**src/rtl/alu_ctrl_seq.sv**
```systemverilog
// Sequenced operand loader for the board ALU: buttons are synchronised and debounced, then edge-detected, and loads are forced into the order A -> B -> opcode.
// Optional feature macro: ALU_CTRL_DEBOUNCE_EN (debounce counters); without it the synchronised level is used directly.
module ALU #(
  parameter int SIZEDATA = 8,
  parameter int SIZEOP   = 6
) (
  input  logic signed [SIZEDATA-1:0] DATOA,
  input  logic signed [SIZEDATA-1:0] DATOB,
  input  logic        [SIZEOP-1:0]   OPCODE,
  output logic signed [SIZEDATA-1:0] RESULT
);
  always_comb begin
    RESULT = '0;
    case (OPCODE)
      6'h20: RESULT = DATOA + DATOB;
      6'h22: RESULT = DATOA - DATOB;
      6'h24: RESULT = DATOA & DATOB;
      6'h25: RESULT = DATOA | DATOB;
      6'h26: RESULT = DATOA ^ DATOB;
      6'h27: RESULT = ~(DATOA | DATOB);
      6'h2A: RESULT = {{(SIZEDATA-1){1'b0}}, (DATOA < DATOB)};
      default: RESULT = '0;
    endcase
  end
endmodule

module alu_ctrl_seq #(
  parameter int SIZEDATA        = 8,
  parameter int SIZEOP          = 6,
  parameter int N_BUTTONS       = 3,
  parameter int DEBOUNCE_CYCLES = 16
) (
  input  logic                 CLK,
  input  logic                 RESET,
  input  logic [SIZEDATA-1:0]  SWITCHES,
  input  logic [N_BUTTONS-1:0] BUTTONS,
  output logic [SIZEDATA-1:0]  LEDS,
  output logic                 VALID,
  output logic [2:0]           STATE
);
  typedef enum logic [2:0] {
    IDLE   = 3'd0,
    HAVE_A = 3'd1,
    HAVE_B = 3'd2,
    EXEC   = 3'd3,
    DONE   = 3'd4
  } state_t;

  // Parameter sanity: these blocks are empty and exist only to flag illegal configurations.
  if (SIZEOP > SIZEDATA) begin : g_bad_sizeop
  end
  if (N_BUTTONS != 3 || DEBOUNCE_CYCLES < 2) begin : g_bad_buttons
  end

  logic [N_BUTTONS-1:0] sync_p0, sync_p1, deb, deb_q, p;
  state_t state, state_nxt;
  logic signed [SIZEDATA-1:0] datoa, datob, result;
  logic [SIZEOP-1:0] opcode;
  logic ld_a, ld_b, ld_op, ld_res, clr_valid;

  // Stage p0/p1: two-flop synchroniser on the raw buttons
  always_ff @(posedge CLK or posedge RESET) begin
    if (RESET) begin
      sync_p0 <= '0;
      sync_p1 <= '0;
    end else begin
      sync_p0 <= BUTTONS;
      sync_p1 <= sync_p0;
    end
  end

`ifdef ALU_CTRL_DEBOUNCE_EN
  localparam int CNT_W = (DEBOUNCE_CYCLES > 2) ? $clog2(DEBOUNCE_CYCLES) : 1;
  // Debounce: level flips on the edge where the counter would reach DEBOUNCE_CYCLES-1
  for (genvar i = 0; i < N_BUTTONS; i++) begin : g_deb
    logic [CNT_W-1:0] cnt;
    logic             lvl;
    always_ff @(posedge CLK or posedge RESET) begin
      if (RESET) begin
        cnt <= '0;
        lvl <= 1'b0;
      end else if (sync_p1[i] == lvl) begin
        cnt <= '0;
      end else if (cnt == CNT_W'(DEBOUNCE_CYCLES - 2)) begin
        cnt <= '0;
        lvl <= ~lvl;
      end else begin
        cnt <= cnt + 1'b1;
      end
    end
    assign deb[i] = lvl;
  end
`else
  assign deb = sync_p1;
`endif

  // Edge detect: one-cycle pulse per accepted rising level
  always_ff @(posedge CLK or posedge RESET) begin
    if (RESET) deb_q <= '0;
    else       deb_q <= deb;
  end
  assign p = deb & ~deb_q;

  always_ff @(posedge CLK or posedge RESET) begin
    if (RESET) state <= IDLE;
    else       state <= state_nxt;
  end

  always_comb begin
    state_nxt = state;
    ld_a      = 1'b0;
    ld_b      = 1'b0;
    ld_op     = 1'b0;
    ld_res    = 1'b0;
    clr_valid = 1'b0;
    case (state)
      IDLE:   if (p[0]) begin ld_a = 1'b1; state_nxt = HAVE_A; end
      HAVE_A: if (p[1]) begin ld_b = 1'b1; state_nxt = HAVE_B; end
      HAVE_B: if (p[2]) begin ld_op = 1'b1; state_nxt = EXEC; end
      EXEC:   begin ld_res = 1'b1; state_nxt = DONE; end
      DONE:   if (p[0]) begin ld_a = 1'b1; clr_valid = 1'b1; state_nxt = HAVE_A; end
      default: state_nxt = IDLE;
    endcase
  end

  always_ff @(posedge CLK or posedge RESET) begin
    if (RESET) begin
      datoa  <= '0;
      datob  <= '0;
      opcode <= '0;
      LEDS   <= '0;
      VALID  <= 1'b0;
    end else begin
      if (ld_a)  datoa  <= SWITCHES;
      if (ld_b)  datob  <= SWITCHES;
      if (ld_op) opcode <= SWITCHES[SIZEOP-1:0];
      if (ld_res) begin
        LEDS  <= result;
        VALID <= 1'b1;
      end else if (clr_valid) begin
        VALID <= 1'b0;
      end
    end
  end

  ALU #(.SIZEDATA(SIZEDATA), .SIZEOP(SIZEOP)) u_alu (
    .DATOA (datoa),
    .DATOB (datob),
    .OPCODE(opcode),
    .RESULT(result)
  );

  assign STATE = state;
endmodule

```
**config.mk**
```make
export PLATFORM = ihp-sg13g2
export DESIGN_NAME = alu_ctrl_seq
export DESIGN_NICKNAME = d
export VERILOG_FILES = /design/src/rtl/alu_ctrl_seq.sv
export SDC_FILE = /design/constraint.sdc
export NUM_CORES = 1
export LEC_CHECK = 0
export ABC_CLOCK_PERIOD_IN_PS = 1550
export BUFFER_PORTS_ARGS = -buffer_cell sg13g2_buf_2
export CAP_MARGIN = 20
export CORE_MARGIN = 20
export CORE_UTILIZATION = 45
export DETAILED_ROUTE_END_ITERATION = 8
export MAX_ROUTING_LAYER = Metal4
export PLACE_DENSITY = 0.71
export SLEW_MARGIN = 20
export SYNTH_ARGS = -nofsm -noshare
export SYNTH_HDL_FRONTEND = slang
export SYNTH_SLANG_ARGS = --single-unit
```
**constraint.sdc**
```tcl
create_clock -name CLK -period 1.55 [get_ports CLK]
set_clock_uncertainty 0.15 [all_clocks]
set_input_delay 0.155 -clock CLK [delete_from_list [all_inputs] [get_ports CLK]]
set_output_delay 0.155 -clock CLK [all_outputs]
set_load 0.01 [all_outputs]
```
### Word-level counts from Yosys, hierarchy flattened

Index checks and enable logic that the tools add are counted.

* add/subtract/negate cells: 2
* $lt $le $gt $ge: 1
* bitwise gates (word level): 6
* reductions and logical operators: 4
* multiplexer cells: 15
* equal/unequal tests: 14

Operator list (count)
* $pmux 8 s7: 1
* $eq 6x6->1 const B: 7
* $pmux 3 s4: 1
* $mux 1: 10
* $mux 3: 3
* $add 8x8->8: 1
* $and 8x8->8: 1
* $lt 8x8->1: 1
* $not 8->8: 1
* $or 8x8->8: 1
* $sub 8x8->8: 1
* $xor 8x8->8: 1
* $eq 3x2->1 const B: 2
* $ne 2x2->1 const B: 2
* $and 3x3->3: 1
* $eq 3x1->1 const B: 1
* $eq 3x3->1 const B: 1
* $logic_not 3->1: 1
* $not 3->3: 1
* $reduce_and 3->1: 1
* $ne 2x1->1 const B: 1
* $reduce_bool 2->1: 1
* $reduce_or 2->1: 1

* flip-flop bits (word level): 43
* word-level logic and storage cells: 51
* output and inout port bits: 12
* bits of input ports: 13

### Depth between registers and ports, before layout

Gate-level depths: netlist of run 1.

* depth after elaboration: 6
* gate-level depth with buffers: 8
* depth with buffers taken out: 7

### Cells and area by module

A second synthesis of run 1 with hierarchy kept.

* cells, all modules: 301
* area total of the unflattened synthesis: 4883.8 sq um

By module, submodules not included
* alu_ctrl_seq: area each 2894.0 sq um, cells an instance 97, times used 1
* ALU: area each 1989.8 sq um, cells an instance 204, times used 1

### Least setup slack after synthesis of run 1

OpenSTA, ideal clock, no wires.

* path type: reg2reg
* start point: reg datoa[1]
* end point: reg LEDS[0]
* stages on the path, launching flop included: 8
* library setup time: 0.121 ns
* arrival: 1.109 ns
* setup slack: 0.170 ns
* cells stage by stage: dfrbpq_1 > nor2b_2 > o21ai_1 > o21ai_1 > a21oi_1 > o21ai_1 > a221oi_1 > or3_1

* cells in the longest elaborated chain, start to end: 2

RTL lines
* from (decl): line 57 `logic signed [SIZEDATA-1:0] datoa, datob, result;`
* from (signal assigned): line 128 `datoa <= '0;`
* from (signal assigned): line 134 `if (ld_a) datoa <= SWITCHES;`
* $lt 8x8->1: line 21 `6'h2A: RESULT = {{(SIZEDATA-1){1'b0}}, (DATOA < DATOB)};`
* $pmux 8 s7: line 14 `case (OPCODE)`
* to (signal assigned): line 138 `LEDS <= result;`
* to (decl): line 37 `output logic [SIZEDATA-1:0] LEDS,`

Every way passes these cells.
A chain may end at the register's enable or synchronous reset.

### Worst setup path in the final report of run 1

Ends and elaborated chain as after synthesis.

==> results of run 1 <==
## kinds of logic (layout without fill, tap and decap cells)
family | count (synthesis) | in the layout | share of synthesized area
and+or+nand+nor | 114 | 114 | 0.212
AOI/OAI and AO/OA | 78 | 78 | 0.163
DFF | 43 | 43 | 0.427
buffers and inverters | 39 | 119 | 0.0615
muxes | 21 | 21 | 0.0777
xor gates and xnor gates | 20 | 20 | 0.0589
## power by group through the flow
stage          combinational [mW]  clock [mW]  sequential [mW]
6_report                     2.43       0.475             2.43
5_1_grt                      2.68       0.542             2.48
4_1_cts                      2.39       0.497             2.42
3_5_place_dp                 2.36           0             2.44
3_3_place_gp                 2.30           0             2.43
2_1_floorplan                1.89           0             2.32
## final cells by class
cell class | instances | share of cell area
Clock inverter | 5 | 0.00479
Multi-Input combinational cell | 233 | 0.446
Timing Repair Buffer | 85 | 0.135
Sequential cell | 43 | 0.371
Clock buffer | 9 | 0.0230
Inverter | 20 | 0.0195
## layer usage
metal / up-vias / routed length (um)
Metal5: - / 0
Metal4: 0 / 317
Metal3: 61 / 3980
Metal2: 1062 / 4620
Metal1: 1304 / -
## stage by stage
step,area [um2],worst slack (ns)
6_report,5680,0.0874
5_1_grt,5680,0.00618
4_1_cts,5650,0.0334
3_5_place_dp,5310,0.0529
3_3_place_gp,5310,0.120
2_1_floorplan,4930,0.170
## worst max-delay path, stage by stage (launching register included)
cell and delay [ns]:
dfrbpq_1 0.25, nor2b_2 0.15, o21ai_1 0.10, o21ai_1 0.12
buf_2 0.12, a21oi_1 0.08, o21ai_1 0.12, a221oi_1 0.09
or3_1 0.17
## what timing repair did
item | 4_1_cts | 5_1_grt
resized for setup | 0 | 5
endpoints found under the hold margin | 25 | 0
hold buffers | 11 | 0
setup buffers | 0 | 1
setup endpoints to repair | 0 | 5
## layout by cell type (no fill, tap or decap), types with 2 or more instances in the layout
cell / n
a21o_1: 5
a21oi_1: 21
a21oi_2: 2
a221oi_1: 10
a22oi_1: 13
and2_1: 3
and3_1: 4
and4_1: 2
buf_1: 45
buf_2: 29
buf_4: 9
dfrbpq_1: 43
dlygate4sd3_1: 11
inv_1: 24
mux2_1: 20
nand2_1: 22
nand2b_1: 12
nand3_1: 16
nand4_1: 3
nor2_1: 16
nor2b_1: 6
nor3_1: 11
nor4_1: 3
o21ai_1: 27
or2_1: 6
or3_1: 5
xnor2_1: 8
xor2_1: 12
## flip-flops by register name (all words and copies together) (netlist names)
name,cells
sync_p0,3
LEDS,8
datob,8
datoa,8
opcode,6
deb_q,3
VALID,1
deb,3
STATE,3
## cells in the mapped netlist (11+ instances only)
master	instances	area, um2
dfrbpq_1	43	2110
nor2_1	17	123
nand3_1	16	145
xor2_1	12	174
a21oi_1	23	209
nand2_1	22	160
nand2b_1	12	109
a22oi_1	13	141
o21ai_1	27	245
nor3_1	11	99.8
inv_1	20	109
mux2_1	20	363
buf_1	12	87.1
## path summary, 6_finish.rpt
| path | from | to | slack [ns] |
|---|---|---|---|
| min | sync_p0[2]$_DFF_PP0_ | deb[2]$_DFF_PP0_ | 0.04 |
| min in group asynchronous | RESET | sync_p0[1]$_DFF_PP0_ | 0.09 |
| max in group asynchronous | RESET | LEDS[4]$_DFFE_PP0P_ | 0.79 |
| max | datoa[1]$_DFFE_PP0P_ | LEDS[0]$_DFFE_PP0P_ | 0.09 |
| min reg2reg | sync_p0[2]$_DFF_PP0_ | deb[2]$_DFF_PP0_ | 0.04 |
| max reg2reg | datoa[1]$_DFFE_PP0P_ | LEDS[0]$_DFFE_PP0P_ | 0.09 |
==> impl_metrics.json, run 1 <==
{
  "combPwrFrac": 0.456,
  "clkTransAtPathRegs_ns": 0.05,
  "drv_slew": 0,
  "drv_fanout": 0,
  "tap_cells": 0,
  "syn_nets": 328,
  "cts_tree": "done",
  "yosysSeqAreaShare": 0.427,
  "drc": 0,
  "finalSetupTns_ns": 0,
  "p_leak_nw": 314,
  "holdWs_ns": 0.0413,
  "grt_setup_unrepaired": "false",
  "worst_slew_pin_slew_ns": 0.325,
  "insertion_delay_ns": 0.23,
  "grt_pass1_wl_um": 14300,
  "route.vias.total": 2427,
  "multi_input_area_um2": 2530,
  "initial_core_util": 0.482,
  "clockBufferDepth": 2,
  "antenna_found_initial": 0,
  "fill_cells": 571,
  "clkPwrFrac": 0.089,
  "grtUsagemetal4": 0.00131,
  "row_count": 26,
  "grt_pass1_vias": 2369,
  "core-area_um2": 10200,
  "crit_arrival_ns": 1.42,
  "place_congestion": 0.606,
  "crit_required_ns": 1.51,
  "seq_area_um2": 2110,
  "die_area_um2": 20900,
  "status": "finished clean",
  "maxCapViolCount": 0,
  "max_freq_mhz": 684,
  "use_metal3": 0.0937,
  "path_class": "flop to flop",
  "synth_cells": 315,
  "top_usage_layer": "Metal2",
  "hold_viol": 0,
  "drt_iter0_drc": 143,
  "grt_overflow": 0,
  "dp_cells": 369,
  "grt_util_all_layers": 0.0813,
  "crit_path_end_kind": "flop",
  "totalWireLength_um": 8910,
  "crit_path_start_kind": "flop",
  "crit_fanout": 7,
  "seqPwrFrac": 0.455,
  "postRouteAntennaNets": 0,
  "power_density_nw_per_um2": 939,
  "swShare": 0.356,
  "area_growth_pct": 15.2,
  "cts_htree_levels": 3,
  "stdcell_count": 395,
  "synth_top_flop_cell": "dfrbpq_1",
  "p_switching_mw": 1.90,
  "hpwlAfterDp_um": 7040,
  "avgRoutedWirePerCell_um": 22.6,
  "avgSynthCellArea_um2": 15.6,
  "io_buffers": 24,
  "period_share": 0.944,
  "p_int_mw": 3.44,
  "finalPower_mw": 5.33,
  "synth_warnings": 1,
  "min_period_ns": 1.46,
  "whs_path_depth": 0,
  "cts.sinks": 43,
  "synth_area_um2": 4930,
  "netlist-cell-type-count": 31,
  "num_io_pins": 25,
  "firstDrtPassIters": 4,
  "die_h_um": 145,
  "ys_ff_latch": 43,
  "grt_max_degree": 9,
  "final_layout_size_suffix_gt1_frac": 0.116,
  "peakVddDrop_v": 0.00789,
  "fp.dieW_um": 145,
  "grt_util_metal2": 0.145,
  "hold_class": "flop to flop",
  "numCtsBuffers": 9,
  "cts_root_buf": "buf_4",
  "report.final.setup_viol": 0,
  "antennaDiodeCount": 0,
  "rr_worst_depth": 8,
  "final_core_util": 0.555,
  "nets": 405,
  "slew_headroom": 0.870,
  "vias_per_cell": 6.14
}
(Power assumes the default switching activity.)
==> inputs of run 2 (changes only) <==
--- a/config.mk
+++ b/config.mk
@@ -13,6 +13,7 @@
 export DETAILED_ROUTE_END_ITERATION = 8
 export MAX_ROUTING_LAYER = Metal4
 export PLACE_DENSITY = 0.71
+export REMOVE_ABC_BUFFERS = 1
 export SLEW_MARGIN = 20
 export SYNTH_ARGS = -nofsm -noshare
 export SYNTH_HDL_FRONTEND = slang
==> run 2 against run 1 <==
  * Non-clock buffer count decreased by 13
  * Sequential power about the same
  * Routed wire length increased by 7.6%
  * Worst setup slack got worse by 0.012 ns
  * Die area unchanged
  * Critical path depth unchanged
  * Cell count decreased by 3.3%
  * Clock power increased by 2%
  * Critical endpoint is now LEDS[4]$_DFFE_PP0P_
  * Highest routed layer unchanged
==> impl_metrics.json, run 2 (synthesis results as in run 1) <==
{
  "clkTransAtPathRegs_ns": 0.05,
  "antennaDiodeCount": 0,
  "route.vias.total": 2479,
  "drv_slew": 0,
  "antenna_found_initial": 0,
  "dp_cells": 353,
  "tap_cells": 0,
  "critPathTopFamily": "simple AND/OR/NAND/NOR gates",
  "grt_util_all_layers": 0.0863,
  "drv_fanout": 0,
  "hold_viol": 0,
  "firstDrtPassIters": 4,
  "place_congestion": 0.601,
  "largest_registers": "LEDS: 8 flops, datoa: 8 flops, datob: 8 flops",
  "worst-path-stages": 8,
  "period_share": 0.951,
  "slowest_stage": "dfrbpq_1",
  "grt_max_degree": 9,
  "finalPower_mw": 5.36,
  "cts_htree_levels": 3,
  "insertion_delay_ns": 0.23,
  "status": "finished clean",
  "die_h_um": 145,
  "stdcell_count": 382,
  "row_count": 26,
  "path_class": "flop to flop",
  "report.final.setup_viol": 0,
  "peakVddDrop_v": 0.0110,
  "maxCapViolCount": 0,
  "cts_tree": "done",
  "drc": 0,
  "grt_pass1_wl_um": 15100,
  "die_area_um2": 20900,
  "hpwlAfterDp_um": 7220,
  "final_cell_mix": "40 x dfrbpq_1, 31 x buf_2, 30 x buf_1",
  "worstPathCellList": "nor2b_1, nand2b_2, nor4_1, buf_2, buf_1, and4_1, a221oi_1, a22oi_1",
  "final_layout_size_suffix_gt1_frac": 0.136,
  "initial_core_util": 0.482,
  "crit_fanout": 8,
  "numCtsBuffers": 9,
  "core-area_um2": 10200,
  "power_density_nw_per_um2": 957,
  "critPathLaunch": "opcode[5]$_DFFE_PP0P_",
  "r2r_end": "LEDS[4]$_DFFE_PP0P_",
  "cts_root_buf": "buf_4",
  "drt_iter0_drc": 168,
  "crit_required_ns": 1.51,
  "cts.sinks": 43,
  "cp_slowest_stage_delay_ns": 0.19,
  "max_freq_mhz": 678,
  "rr_worst_depth": 8,
  "crit_path_end_kind": "flop",
  "grt_pass1_vias": 2370,
  "layout_commonest_cell": "dfrbpq_1",
  "totalWireLength_um": 9590,
  "hold_class": "flop to flop",
  "p_leak_nw": 316,
  "r2r_slack_ns": 0.08,
  "io_buffers": 24,
  "crit_arrival_ns": 1.43,
  "worst_slew_pin_slew_ns": 0.364,
  "grt_overflow": 0,
  "postRouteAntennaNets": 0,
  "crit_end": "LEDS[4]$_DFFE_PP0P_",
  "r2r-start": "opcode[5]$_DFFE_PP0P_",
  "vias_per_cell": 6.49,
  "nets": 392,
  "crit_buf_inv": 2,
  "slew_headroom": 0.855,
  "num_io_pins": 25,
  "min_period_ns": 1.47,
  "avgRoutedWirePerCell_um": 25.1,
  "crit_path_start_kind": "flop",
  "area_growth_pct": 13.6,
  "fp.dieW_um": 145,
  "clockBufferDepth": 2
}
[run 2: cell types whose count changed in the layout (fill, tap and decap cells not counted)]
cell,previous run,this run
dfrbpq_2,0,3
dfrbpq_1,43,40
buf_1,45,30
a21oi_2,2,3
a21oi_1,21,20
buf_2,29,31
[run 2: per-stage QoR]
step | util | worst slack, ns | area, um2 | hold slack (ns) | TNS, ns
4_1_cts | 0.541 | 0.0361 | 5540 | 0.0500 | 0
3_5_place_dp | 0.508 | 0.0404 | 5200 | 0.0371 | 0
6_report | 0.547 | 0.0752 | 5600 | 0.0478 | 0
3_3_place_gp | 0.508 | 0.101 | 5200 | 0.0353 | 0
2_1_floorplan | - | -0.143 | 4740 | 0.0336 | -0.437
5_1_grt | 0.547 | -0.00485 | 5600 | 0.0574 | -0.00593
[run 2: cell type report]
type | count | area, um2
clock inverters | 5 | 27.2
multi-input cells | 233 | 2540
repair buffers | 72 | 679
flip-flops and latches | 43 | 2110
clock buffers | 9 | 131
fillers | 591 | 4640
inverters | 20 | 111
[run 2: worst min-delay path by stage]
stage                                    start                to  slack, ns  cells past startpoint
after floorplan           sync_p0[0]$_DFF_PP0_  deb[0]$_DFF_PP0_       0.03                      0
after global placement    sync_p0[1]$_DFF_PP0_  deb[1]$_DFF_PP0_       0.04                      0
after detailed placement  sync_p0[1]$_DFF_PP0_  deb[1]$_DFF_PP0_       0.04                      0
after CTS                 sync_p0[1]$_DFF_PP0_  deb[1]$_DFF_PP0_       0.05                      0
after global routing      sync_p0[1]$_DFF_PP0_  deb[1]$_DFF_PP0_       0.06                      0
final                     sync_p0[1]$_DFF_PP0_  deb[1]$_DFF_PP0_       0.05                      0
[run 2: repair_timing]
action,CTS,global route
hold buffers,11,0
resized for setup,0,8
setup buffers,0,4
endpoints found under the hold margin,23,0
setup endpoints to repair,0,5
[run 2: layer usage]
metal / GRT usage / share of wire / vias to the layer above / routed length, um
Metal1: - / - / 1272 / -
Metal2: 0.157 / 0.51 / 1135 / 4890
Metal3: 0.0975 / 0.45 / 72 / 4290
Metal4: 0.000873 / 0.042 / 0 / 406
Metal5: - / 0 / - / 0
[run 2: worst register-to-register path: stages (launching register included)]
cell	delay, ns
dfrbpq_1	0.19
nor2b_1	0.16
nand2b_2	0.13
nor4_1	0.13
buf_2	0.16
buf_1	0.14
and4_1	0.15
a221oi_1	0.05
a22oi_1	0.10
[run 2: power by group]
part           internal (mW)  switching, mW
registers               2.10          0.365
logic                   1.11           1.30
clock network          0.223          0.260
==> inputs of run 3 (changes only) <==
--- a/config.mk
+++ b/config.mk
@@ -14,7 +14,7 @@
 export MAX_ROUTING_LAYER = Metal4
 export PLACE_DENSITY = 0.71
 export REMOVE_ABC_BUFFERS = 1
-export SLEW_MARGIN = 20
 export SYNTH_ARGS = -nofsm -noshare
 export SYNTH_HDL_FRONTEND = slang
+export SYNTH_HIERARCHICAL = 1
 export SYNTH_SLANG_ARGS = --single-unit
==> run 3 against run 2 <==
  * The run now ends with setup timing unresolved
  * Worst setup slack worse by 0.19 ns
  * Critical path type unchanged
  * Routed wire length shrank 1.0%
  * Design area increased by 3.4%
  * Largest cell class unchanged
  * Total power increased by 3.2%
  * Critical endpoint is now LEDS[0]$_DFFE_PP0P_
  * Largest power group is now combinational logic
==> impl_metrics.json, run 3 <==
{
  "final_cell_mix": "58 x buf_1, 42 x dfrbpq_1, 38 x o21ai_1",
  "fill_cells": 574,
  "die_h_um": 144,
  "period_share": 1.07,
  "synth_top_flop_cell": "dfrbpq_1",
  "area_growth_pct": 18.6,
  "cts_htree_levels": 3,
  "worst_slew_pin_slew_ns": 0.262,
  "critPathLaunch": "datoa[2]$_DFFE_PP0P_",
  "route.vias.total": 2476,
  "rr_worst_depth": 9,
  "layout_commonest_cell": "buf_1",
  "largest_registers": "LEDS: 8 flops, datoa: 8 flops, datob: 8 flops",
  "path_class": "flop to flop",
  "tap_cells": 0,
  "power_density_nw_per_um2": 955,
  "clockBufferDepth": 2,
  "synth_area_leader_cell": "dfrbpq_1",
  "synth_warnings": 4,
  "report.final.setup_viol": 4,
  "r2r_slack_ns": -0.12,
  "maxCapViolCount": 0,
  "status": "complete, but fails checks",
  "violations": "setup timing",
  "hold_class": "input pin to asynchronous set/reset pin",
  "hold_viol": 0,
  "r2r_end": "LEDS[0]$_DFFE_PP0P_",
  "yosys.area.top_type_share": 0.431,
  "antennaDiodeCount": 0,
  "peakVddDrop_v": 0.00709,
  "crit_required_ns": 1.51,
  "crit_arrival_ns": 1.63,
  "clkTransAtPathRegs_ns": 0.05,
  "finalPower_mw": 5.53,
  "hpwlAfterDp_um": 7210,
  "initial_core_util": 0.479,
  "wl_metal3_um": 4180,
  "max_freq_mhz": 600,
  "nets": 406,
  "finalWorstSetupSlack_ns": -0.116,
  "grt_util_all_layers": 0.0888,
  "synth_area_um2": 4880,
  "p_leak_nw": 304,
  "firstDrtPassIters": 4,
  "min_period_ns": 1.67,
  "postRouteAntennaNets": 0,
  "totalWireLength_um": 9490,
  "final_layout_size_suffix_gt1_frac": 0.141,
  "synth_common_cells": "43 x dfrbpq_1, 38 x o21ai_1, 30 x mux2_1",
  "grt_max_degree": 9,
  "slew_headroom": 0.896,
  "vias_per_cell": 6.25,
  "insertion_delay_ns": 0.23,
  "netlist-cell-type-count": 31,
  "drc": 0,
  "io_buffers": 24,
  "die_area_um2": 20800,
  "synth_cells": 301,
  "cts_tree": "done",
  "crit_fanout": 3,
  "drv_fanout": 0,
  "antenna_found_initial": 0,
  "avgSynthCellArea_um2": 16.2,
  "crit_path_start_kind": "flop",
  "grt_pass1_wl_um": 15500,
  "grt_pass1_vias": 2513,
  "drv_slew": 0,
  "ys_ff_latch": 43,
  "row_count": 26,
  "cts.sinks": 43,
  "finalSetupTns_ns": -0.208,
  "core-area_um2": 10200,
  "multi_input_area_um2": 2560,
  "synthTopCellsByArea": "dfrbpq_1 43%, mux2_1 11%, o21ai_1 7.1%",
  "numCtsBuffers": 9,
  "r2r-start": "datoa[2]$_DFFE_PP0P_",
  "avgRoutedWirePerCell_um": 24.0,
  "place_congestion": 0.615,
  "crit_path_end_kind": "flop",
  "synth.most_common_cell": "dfrbpq_1",
  "metal2_length_um": 4840,
  "num_io_pins": 25,
  "cts_root_buf": "buf_4",
  "drt_iter0_drc": 166,
  "fp.dieW_um": 144,
  "seq_area_um2": 2110,
  "grt_overflow": 0,
  "yosysSeqAreaShare": 0.431,
  "fin_area_um2": 5790,
  "place_area_um2": 5350,
  "grt_setup_unrepaired": "true",
  "wl_metal4_um": 469
}
==> run 3: changes by cell type in the layout (fill, tap and decap cells not counted), sizes merged, moves of 4 or more <==
cell and delta:
buf +29, o21ai +11, inv -10, mux2 +9, a21oi -8, nand3 -6
nor3 -4
==> run 3: stage by stage <==
step	hold WS, ns	setup slack [ns]	utilization	std cells
floorplan	0.0336	-0.0204	-	281
global placement	0.0352	0.0436	0.525	362
detailed placement	0.0345	-0.0879	0.525	362
CTS	0.0367	-0.0326	0.563	391
global route	0.0443	-0.165	0.568	396
finish	0.0463	-0.116	0.568	396
==> run 3: cell type report <==
class,count,area share
timing repair buffer,101,0.156
clock inverter,5,0.00470
clock buffer,9,0.0226
sequential,43,0.364
multi-input combinational,228,0.442
inverter,10,0.0100
==> run 3: worst max-delay path by stage <==
| stage | endpoint | slack (ns) | depth (start not counted) |
|---|---|---|---|
| after floorplan | LEDS[6]$_DFFE_PP0P_ | -0.02 | 8 |
| after global placement | LEDS[5]$_DFFE_PP0P_ | 0.04 | 9 |
| after detailed placement | LEDS[5]$_DFFE_PP0P_ | -0.09 | 9 |
| after CTS | LEDS[5]$_DFFE_PP0P_ | -0.03 | 9 |
| after global routing | LEDS[0]$_DFFE_PP0P_ | -0.17 | 9 |
| final | LEDS[0]$_DFFE_PP0P_ | -0.12 | 9 |
==> run 3: worst max-delay path, stage by stage (launching register included) <==
cell	delay, ns
dfrbpq_1	0.20
nand2b_2	0.10
nand3_1	0.09
a221oi_1	0.26
buf_1	0.14
nor3_2	0.04
o21ai_1	0.17
a221oi_1	0.15
a21o_1	0.14
mux2_1	0.11
==> run 3: cells by family (layout without fill, tap and decap cells) <==
family | count (synthesis) | after routing | synth area share
and+or+nand+nor | 101 | 101 | 0.190
buffers and inverters | 30 | 125 | 0.0516
muxes | 30 | 30 | 0.111
DFF | 43 | 43 | 0.431
xor gates and xnor gates | 16 | 16 | 0.0476
AOI/OAI and AO/OA | 81 | 81 | 0.168
==> run 3: power breakdown <==
group          switching [mW]  internal (mW)
registers               0.227           2.04
clock network           0.253          0.223
logic                    1.50           1.29
total                    1.98           3.56
==> run 3: routing by layer <==
| metal | track usage | up-vias | part of all wire |
|---|---|---|---|
| Metal5 | - | - | 0 |
| Metal4 | 0 | 0 | 0.049 |
| Metal3 | 0.103 | 76 | 0.44 |
| Metal2 | 0.159 | 1104 | 0.51 |
| Metal1 | - | 1296 | - |
==> run 3: what timing repair did <==
| action | CTS | global route |
|---|---|---|
| pin swaps | 10 | 10 |
| setup buffers | 4 | 5 |
| endpoints found under the setup margin | 4 | 6 |
| hold buffers | 11 | 0 |
| resized for setup | 4 | 5 |
| hold endpoints to repair | 25 | 0 |
